**src/rtl/check_table.sv**
```systemverilog
// Expectation table: NUM_CHECKS entries with a synchronous write port, an
// asynchronous read port and a per-entry valid bit. Reset clears every entry.
module check_table #(
  parameter int NUM_CHECKS = 8,
  parameter int MEM_ADDR_W = 8,
  parameter int XLEN       = 32,
  parameter int IDX_W      = 3
) (
  input  logic                  clock,
  input  logic                  reset,
  input  logic                  we,
  input  logic [IDX_W-1:0]      wr_idx,
  input  logic                  wr_is_mem,
  input  logic [MEM_ADDR_W-1:0] wr_addr,
  input  logic [XLEN-1:0]       wr_value,
  input  logic [IDX_W-1:0]      rd_idx,
  output logic                  rd_valid,
  output logic                  rd_is_mem,
  output logic [MEM_ADDR_W-1:0] rd_addr,
  output logic [XLEN-1:0]       rd_value
);

  localparam int EW = 2 + MEM_ADDR_W + XLEN;

  logic [EW-1:0] entry_q [NUM_CHECKS];
  logic [EW-1:0] entry_d [NUM_CHECKS];
  logic [EW-1:0] rd_entry;

  // Write port: a write always marks the entry valid.
  always_comb begin
    entry_d = entry_q;
    if (we && (int'(wr_idx) < NUM_CHECKS)) begin
      entry_d[wr_idx] = {1'b1, wr_is_mem, wr_addr, wr_value};
    end
  end

  // Table storage, fully cleared on reset.
  always_ff @(posedge clock) begin
    if (reset) begin
      for (int i = 0; i < NUM_CHECKS; i++) begin
        entry_q[i] <= '0;
      end
    end else begin
      entry_q <= entry_d;
    end
  end

  // Asynchronous read; out-of-range indices read as an invalid entry.
  always_comb begin
    rd_entry = '0;
    if (int'(rd_idx) < NUM_CHECKS) begin
      rd_entry = entry_q[rd_idx];
    end
    rd_valid  = rd_entry[EW-1];
    rd_is_mem = rd_entry[EW-2];
    rd_addr   = rd_entry[XLEN +: MEM_ADDR_W];
    rd_value  = rd_entry[XLEN-1:0];
  end

endmodule

```
**config.mk**
```make
export PLATFORM = ihp-sg13g2
export DESIGN_NAME = check_table
export DESIGN_NICKNAME = d
export VERILOG_FILES = /design/src/rtl/check_table.sv
export SDC_FILE = /design/constraint.sdc
export NUM_CORES = 1
export LEC_CHECK = 0
export BUFFER_PORTS_ARGS = -buffer_cell sg13g2_buf_2
export CORE_UTILIZATION = 40
export DETAILED_ROUTE_END_ITERATION = 12
export PLACE_DENSITY = 0.64
export SYNTH_ARGS = -nofsm -noshare
export SYNTH_HDL_FRONTEND = slang
export SYNTH_SLANG_ARGS = --single-unit
```
**constraint.sdc**
```tcl
create_clock -name clock -period 1.7 [get_ports clock]
set_clock_uncertainty 0.15 [all_clocks]
set_input_delay 0.255 -clock clock [delete_from_list [all_inputs] [get_ports clock]]
set_output_delay 0.255 -clock clock [all_outputs]
set_load 0.1 [all_outputs]
```
==> results.py, run 1 <==
metrics = {
    "run_status": {
        "status": "complete, no violations",
    },
    "sta": {
        "rsz0062_at_grt": "false",
        "drv_fanout": 0,
        "fmax_ghz": 0.621,
        "fin_crit_ps": 1610,
        "final-max-slew-violation-count": 0,
        "setup-tns-final_ps": 0,
        "hold_viol": 0,
        "period_share_pct": 94.7,
        "relSlewSlack_pct": 88.4,
        "worst_slack_ps": 90.6,
        "setup_viol": 0,
        "worst_pin_slew_ps": 290,
    },
    "setup_path": {
        "crit_fanout": 8,
        "crit_type": "in -> out",
        "r2r_start": "entry_q[239]",
        "ff2ff_setup_slack_ps": 1040,
        "crit_path_end": "rd_value[4]",
        "critical_path_required_ps": 1290,
        "reg2reg_to": "entry_q[239]",
        "cp-start-kind": "primary input",
        "cp.arrival_ps": 1200,
        "end_kind": "output port",
        "crit_start": "rd_idx[1]",
        "reg2regPathDepth": 2,
    },
    "min_path": {
        "hp-class": "in -> reg",
    },
    "clock_network": {
        "cts_tree": "done",
        "insertion_delay_ps": 270,
        "clock-sinks": 336,
        "root_buffer": "buf_16",
        "postCtsResizedCells": 0,
        "cts_buffers": 51,
        "clk_path_buf_depth": 3,
        "clk_pin_slew_ps": 20,
        "postCtsSetupBuffers": 0,
        "cts-hold-fix-buffers": 0,
        "htree_levels": 3,
    },
    "cells_and_area": {
        "largest_register_ffs": 336,
        "fin_nets": 2336,
        "top_regs": "entry_q x336",
        "antenna_cells": 0,
        "regMostFlops": "entry_q",
        "drive_gt1_share_pct": 17.5,
        "syn2layout_area_growth_pct": 14.6,
    },
    "logic_synthesis": {
        "ys_seq_area_share_pct": 46.2,
        "synth_cells": 1730,
        "avgSynthCellArea_um2": 20.6,
        "ys_warn_count": 1,
        "synth-seq-cells": 336,
        "syn_area_um2": 35600,
        "synth_cell_types": 25,
    },
    "routing": {
        "vias": 14800,
        "top_layer_used": "Metal5",
        "routed_wl_um": 74600,
        "route.metal3.wl_um": 33900,
        "antenna_left": 0,
        "wl_metal4_um": 2090,
        "wl_per_cell_um": 32.6,
        "drc_errors": 0,
        "drt_iter0_drc": 674,
        "firstDrtPassIters": 5,
        "viasPerCell": 6.47,
        "wirelength_metal2_um": 38500,
    },
    "power_and_ir_drop": {
        "switchingPower_mw": 3.50,
        "seq_power_share_pct": 55.0,
        "ir_drop_v": 0.0145,
        "power.total_mw": 20.0,
        "pwr-share-comb_pct": 8.2,
        "clockPowerShare_pct": 36.8,
        "p_int_mw": 16.5,
        "power_density_nw_per_um2": 489,
        "switching_share_pct": 17.5,
        "p_leak_nw": 3230,
    },
    "die": {
        "tapCellCount": 0,
        "core_area_um2": 87900,
        "fp.dieW_um": 333,
        "start_util_pct": 40.5,
        "num_rows": 78,
        "die_y_um": 333,
        "io_pins": 92,
        "die_area_um2": 111000,
    },
    "grt": {
        "grt_util_all_layers_pct": 8.63,
        "grt_max_degree": 9,
        "grt_pass1_wl_um": 114000,
        "grt_overflow_total": 0,
        "grt_pass1_vias": 15500,
        "antenna_found_initial": 0,
    },
    "placement": {
        "place.gp.congestion": 0.470,
        "hpwl_um": 54600,
        "port_buffers": 91,
        "dp_slack_ps": 60.4,
    },
    "job": {
        "drv_cap": 0,
    },
}
==> layer usage <==
layer | vias up | track usage [%]
Metal4 | 9 | 0.0457
Metal5 | - | 0
Metal1 | 7412 | -
Metal3 | 384 | 14.1
Metal2 | 7019 | 21.0
==> critical path, cell delays in order <==
cell,delay [ps]
buf_2,90
buf_8,130
buf_2,150
mux4_1,250
mux2_1,190
buf_16,120
==> power by group through the flow <==
stage	Combinational [mW]	Clock, mW	Sequential (mW)
finish	1.63	7.35	11.0
global route	1.75	7.65	11.0
CTS	1.61	7.39	11.0
detailed placement	1.60	0	11.1
global placement	1.59	0	11.1
floorplan	1.42	0	11.0
==> synth_stat cells (all sizes together) <==
| cell type | number | share of area (%) |
|---|---|---|
| nor2 | 8 | 0.17 |
| o21ai | 287 | 7.3 |
| nand4 | 1 | 0.031 |
| and4 | 1 | 0.041 |
| mux2 | 42 | 2.1 |
| tiehi | 1 | 0.020 |
| nand2 | 84 | 1.7 |
| buf | 253 | 15 |
| dfrbpq | 336 | 46 |
| nor2b | 3 | 0.11 |
| nand3 | 287 | 7.3 |
| inv | 1 | 0.015 |
| and2 | 2 | 0.051 |
| a21oi | 336 | 11 |
| or2 | 1 | 0.025 |
| mux4 | 84 | 9.0 |
| nand2b | 3 | 0.092 |
==> worst min-delay path by stage <==
| stage | start | endpoint | slack, ps | cells past startpoint |
|---|---|---|---|---|
| finish | wr_value[2] | entry_q[2] | 60 | 3 |
| global route | wr_value[27] | entry_q[195] | 30 | 3 |
| CTS | wr_value[27] | entry_q[27] | 10 | 3 |
| detailed placement | entry_q[251] | entry_q[251] | 130 | 2 |
| global placement | entry_q[251] | entry_q[251] | 120 | 2 |
| floorplan | entry_q[209] | entry_q[209] | 110 | 2 |
==> area by class of cell <==
| type | instances | area (um2) |
|---|---|---|
| clock buffers | 57 | 2590 |
| fillers | 5002 | 47100 |
| inverters | 1 | 5.44 |
| multi-input cells | 1139 | 13700 |
| flip-flops and latches | 336 | 16500 |
| tie cells | 336 | 2440 |
| repair buffers | 421 | 5620 |
==> placed cells by master (no fill, tap or decap) <==
cell      instances
nor2b_2           3
mux4_1           84
buf_1           212
nand2b_1          2
buf_4            19
nor2_2            1
mux2_1           42
nand2b_2          1
nand3_1         287
buf_16          100
inv_1             1
a21oi_1         207
dfrbpq_1        336
and4_1            1
tiehi           336
buf_2           111
nand2_1          83
o21ai_1         287
nand2_2           1
and2_1            2
or2_1             1
a21oi_2         129
buf_8            36
nand4_1           1
nor2_1            7
==> kinds of logic (layout without fill, tap and decap cells) <==
group | after synthesis | count (layout) | share of synthesized area, %
compound gates | 623 | 623 | 17.8
simple gates | 390 | 390 | 9.55
flops | 336 | 336 | 46.2
buf+inv | 254 | 479 | 15.2
mux | 126 | 126 | 11.1
other cells | 1 | 336 | 0.0204
==> per-stage QoR <==
| stage | util, % | cells | instance area, um2 | hold slack, ps |
|---|---|---|---|---|
| 2_1_floorplan | - | 2065 | 38000 | 111 |
| 3_3_place_gp | 43.5 | 2230 | 38200 | 125 |
| 3_5_place_dp | 43.5 | 2233 | 38200 | 128 |
| 4_1_cts | 46.5 | 2290 | 40800 | 9.55 |
| 5_1_grt | 46.5 | 2290 | 40800 | 27.8 |
| 6_report | 46.5 | 2290 | 40800 | 63.8 |
Note: power is estimated with default switching activity, not from simulation.
==> run 2, diff against run 1 <==
BUFFER_PORTS_ARGS = default   (was -buffer_cell sg13g2_buf_2)
DONT_BUFFER_PORTS = 1   (was default)
PLACE_DENSITY = 0.63   (was 0.64)
==> run 2 against run 1 <==
Effect of this change:
- the run now ends with hold timing unresolved
- design area shrank 5.3%
- combinational power fell by 22%
- flip-flop and latch count is the same
- clock power hardly changed
- routed wire length is 4.3% lower
- register-to-register slack worse by 20 ps
- maximum frequency rose by 13%
- sequential share of layout area increased by 2.3 points
- largest cell class unchanged
- largest power group unchanged
==> results.py, run 2 (same netlist as run 1, synthesis figures left out) <==
metrics = {
    "setup_path": {
        "critPathTopFamily": "multiplexers",
        "crit_fanout": 2,
        "end_kind": "output port",
        "cp.arrival_ps": 1020,
        "reg2regPathDepth": 2,
        "critPathBufInv": 1,
        "crit_chain": "mux4_1, mux2_1, buf_2",
        "cp.depth": 3,
        "crit_type": "reg -> out",
        "critical_path_required_ps": 1290,
        "cp-start-kind": "flop",
        "cpPeakStageDelay_ps": 210,
        "cpMaxStageDelayCell": "mux4_1",
    },
    "clock_network": {
        "cts-hold-fix-buffers": 41,
        "clock-sinks": 336,
        "postCtsResizedCells": 0,
        "htree_levels": 3,
        "cts_tree": "done",
        "clk_path_buf_depth": 3,
        "root_buffer": "buf_16",
        "clk_pin_slew_ps": 20,
        "cts_buffers": 51,
        "postCtsSetupBuffers": 0,
        "insertion_delay_ps": 270,
    },
    "routing": {
        "firstDrtPassIters": 6,
        "routed_wl_um": 71400,
        "vias": 14100,
        "top_layer_used": "Metal5",
        "drt_iter0_drc": 686,
        "viasPerCell": 6.42,
        "wirelength_metal2_um": 37300,
        "wl_per_cell_um": 32.5,
        "wl_metal4_um": 1060,
        "drc_errors": 0,
        "route.metal3.wl_um": 33000,
        "antenna_left": 0,
    },
    "placement": {
        "port_buffers": 0,
        "place.gp.congestion": 0.463,
        "hpwl_um": 47700,
    },
    "die": {
        "start_util_pct": 40.5,
        "die_area_um2": 111000,
        "fp.dieW_um": 333,
        "core_area_um2": 87900,
        "die_y_um": 333,
        "num_rows": 78,
        "io_pins": 92,
        "tapCellCount": 0,
    },
    "cells_and_area": {
        "top_regs": "entry_q x336",
        "drive_gt1_share_pct": 13.7,
        "regMostFlops": "entry_q",
        "regArea_um2": 16500,
        "largest_register_ffs": 336,
        "antenna_cells": 0,
        "utilization_pct": 44.0,
        "multi_input_area_um2": 13700,
        "fill_cells": 5143,
        "syn2layout_area_growth_pct": 8.52,
        "layout_common_cells": "dfrbpq_1 (336), tiehi (336), nand3_1 (287), o21ai_1 (287), a21oi_1 (207)",
        "fin_nets": 2243,
    },
    "power_and_ir_drop": {
        "power_density_nw_per_um2": 507,
        "p_leak_nw": 3310,
        "ir_drop_v": 0.0152,
    },
    "grt": {
        "grt_pass1_wl_um": 110000,
        "grt_util_all_layers_pct": 8.30,
        "antenna_found_initial": 0,
        "grt_pass1_vias": 14900,
        "grt_max_degree": 337,
        "grt_overflow_total": 0,
    },
    "sta": {
        "final-max-slew-violation-count": 0,
        "drv_fanout": 0,
        "hold_viol": 5,
        "period_share_pct": 84.0,
        "hold-worst-slack_ps": -47.8,
        "fin_crit_ps": 1430,
        "setup-tns-final_ps": 0,
        "fmax_ghz": 0.700,
        "setup_viol": 0,
        "worst_pin_slew_ps": 1250,
        "relSlewSlack_pct": 50.1,
        "rsz0062_at_grt": "false",
    },
    "run_status": {
        "violations": "hold timing",
        "status": "finished with violations",
    },
    "min_path": {
        "hp-class": "in -> reg",
        "min_path_cells": 1,
    },
    "job": {
        "drv_cap": 0,
    },
}
[run 2: layout make-up]
class                   count  share of cell area [%]
inverters                   1                  0.0141
clock buffers              57                    6.69
repair buffers            328                    8.90
tie cells                 336                    6.31
flip-flops and latches    336                    42.6
multi-input cells        1139                    35.5
[run 2: stage by stage]
| step | setup WS, ps | cell area (um2) | total power, mW | cells |
|---|---|---|---|---|
| floorplan | 177 | 38000 | 12.5 | 2065 |
| global placement | 178 | 35400 | 12.2 | 2098 |
| detailed placement | 113 | 35400 | 12.2 | 2099 |
| CTS | 101 | 38600 | 19.6 | 2197 |
| global route | 84.4 | 38600 | 20.1 | 2197 |
| finish | 272 | 38600 | 19.6 | 2197 |
[run 2: final timing paths]
| check | from | to | slack, ps |
|---|---|---|---|
| worst max-delay path | entry_q[53] | rd_value[11] | 270 |
| worst max register to register | entry_q[177] | entry_q[177] | 1020 |
| worst min register to register | entry_q[335] | entry_q[335] | 130 |
| worst min-delay path | reset | entry_q[191] | -50 |
[run 2: report_power, final]
part | switching (mW) | internal (mW)
Combinational | 0.729 | 0.539
Sequential | 0.0563 | 10.9
Clock | 2.47 | 4.87
Total | 3.25 | 16.3
[run 2: routing by layer]
metal	track usage [%]	vias to the layer above
Metal5	0	-
Metal4	0.0419	2
Metal3	13.8	218
Metal2	19.9	6657
Metal1	-	7221
==> run 3, diff against run 2 <==
clock period = 1.4 ns   (was 1.7 ns; I/O delays follow)
==> run 3 against run 2 <==
Effect of this change:
- combinational power rose by 31%
- the flow still finishes with violations (hold timing)
- worst hold slack got worse by 40 ps
- design area rose by 3.7%
- register-to-register slack got worse by 280 ps
- first-iteration DRC count fell by 0.29%
- critical endpoint is now rd_value[6]
- final cell count did not move
- critical path type unchanged
==> results.py, run 3 (same netlist as run 1, synthesis figures left out) <==
metrics = {
    "routing": {
        "antenna_left": 0,
        "vias": 14200,
        "viasPerCell": 6.46,
        "drt_iter0_drc": 684,
        "routed_wl_um": 73200,
        "wl_metal4_um": 1270,
        "wl_per_cell_um": 33.3,
        "wirelength_metal2_um": 38300,
        "route.metal3.wl_um": 33600,
        "drc_errors": 0,
        "firstDrtPassIters": 5,
    },
    "clock_network": {
        "clock-sinks": 336,
        "cts_buffers": 51,
        "insertion_delay_ps": 280,
        "postCtsSetupBuffers": 0,
        "clk_pin_slew_ps": 20,
        "htree_levels": 3,
        "clk_path_buf_depth": 3,
        "cts_tree": "done",
        "root_buffer": "buf_16",
    },
    "sta": {
        "fmax_ghz": 0.759,
        "worst_slack_ps": 83.1,
        "final-max-slew-violation-count": 0,
        "worst_pin_slew_ps": 952,
        "setup_viol": 0,
        "period_share_pct": 94.1,
        "fin_crit_ps": 1320,
        "drv_fanout": 0,
        "relSlewSlack_pct": 62.0,
        "rsz0062_at_grt": "true",
        "hold-worst-slack_ps": -87.6,
        "hold_viol": 29,
    },
    "power_and_ir_drop": {
        "power_density_nw_per_um2": 597,
        "p_leak_nw": 3260,
        "power.total_mw": 23.9,
        "ir_drop_v": 0.0178,
    },
    "min_path": {
        "min_path_cells": 1,
        "hold_start": "reset",
        "hp-class": "in -> reg",
        "min_to": "entry_q[23]",
    },
    "setup_path": {
        "cp.arrival_ps": 960,
        "cpMaxStageDelayCell": "mux4_1",
        "reg2reg_to": "entry_q[126]",
        "crit_chain": "mux4_1, mux2_2, buf_16",
        "reg2regPathDepth": 2,
        "ff2ff_setup_slack_ps": 740,
        "end_kind": "output port",
        "crit_fanout": 2,
        "cpPeakStageDelay_ps": 200,
        "crit_start": "entry_q[90]",
        "cp-start-kind": "flop",
        "critical_path_required_ps": 1040,
        "r2r_start": "entry_q[126]",
        "crit_type": "reg -> out",
    },
    "run_status": {
        "violations": "hold timing",
        "status": "finished with violations",
    },
    "die": {
        "die_area_um2": 111000,
        "tapCellCount": 0,
        "core_area_um2": 87900,
        "start_util_pct": 40.5,
        "fp.dieW_um": 333,
        "num_rows": 78,
        "die_y_um": 333,
        "io_pins": 92,
    },
    "cells_and_area": {
        "layout_common_cells": "tiehi (336), dfrbpq_1 (335), nand3_1 (287), o21ai_1 (287), a21oi_1 (207)",
        "fin_nets": 2243,
        "final_common_cell": "tiehi",
        "largest_register_ffs": 336,
        "syn2layout_area_growth_pct": 12.5,
        "top_regs": "entry_q x336",
        "antenna_cells": 0,
        "fin_area_um2": 40100,
        "drive_gt1_share_pct": 17.2,
        "regMostFlops": "entry_q",
    },
    "placement": {
        "hpwl_um": 48800,
        "port_buffers": 0,
        "dp_slack_ps": 10.8,
        "place.gp.congestion": 0.464,
        "placed_cell_area_um2": 36800,
    },
    "grt": {
        "grt_overflow_total": 0,
        "grt_max_degree": 337,
        "grt_util_all_layers_pct": 8.51,
        "antenna_found_initial": 0,
        "grt_pass1_vias": 15100,
        "grt_pass1_wl_um": 113000,
    },
    "job": {
        "drv_cap": 0,
    },
}
-- run 3: cell types whose count changed in the layout (fill, tap and decap cells not counted), sizes merged --
cell / before / now
buf: 344 / 343
dlygate4sd3: 41 / 42
-- run 3: how the worst max path moves through the flow --
| stage | end | slack [ps] | depth (start not counted) |
|---|---|---|---|
| 6_report | rd_value[6] | 80 | 3 |
| 5_1_grt | rd_value[29] | -20 | 3 |
| 4_1_cts | rd_is_mem | -10 | 3 |
| 3_5_place_dp | rd_value[0] | 10 | 3 |
| 3_3_place_gp | rd_value[0] | -40 | 3 |
| 2_1_floorplan | rd_addr[0] | 40 | 5 |
-- run 3: per-stage QoR --
stage / hold WS, ps / instances / setup TNS, ps / utilization (%)
global placement: 123 / 2098 / -316 / 41.9
finish: -87.6 / 2197 / 0 / 45.6
global route: 42.0 / 2197 / -45.7 / 45.6
detailed placement: 127 / 2098 / 0 / 41.9
CTS: 26.8 / 2197 / -32.8 / 45.6
floorplan: 111 / 2065 / 0 / -
-- run 3: metal layers --
layer | GRT usage (%) | vias to the layer above
Metal1 | - | 7226
Metal2 | 20.6 | 6750
Metal3 | 14.0 | 214
Metal4 | 0.0228 | 2
Metal5 | 0 | -
-- run 3: layout make-up --
cell class	count	area, um2
Tie cell	336	2440
Timing Repair Buffer	328	4790
Fill cell	5072	47800
Clock buffer	57	2590
Sequential cell	336	16500
Inverter	1	5.44
Multi-Input combinational cell	1139	13800
-- run 3: report_power, final --
part           switching [mW]  internal [mW]
clock network            3.02           5.91
registers              0.0700           13.3
logic                   0.910          0.764
-- run 3: critical path: cells and delay by family, from the launching register on --
kind                   cells  cell delay, ps
buffers and inverters      1             110
muxes                      2             390
DFF                        1             180
-- run 3: repair_timing --
action                     in CTS  in global routing
setup endpoints to repair       4                  7
hold buffers                   42                  0
hold endpoints to repair      328                  0
resized for setup               0                  1
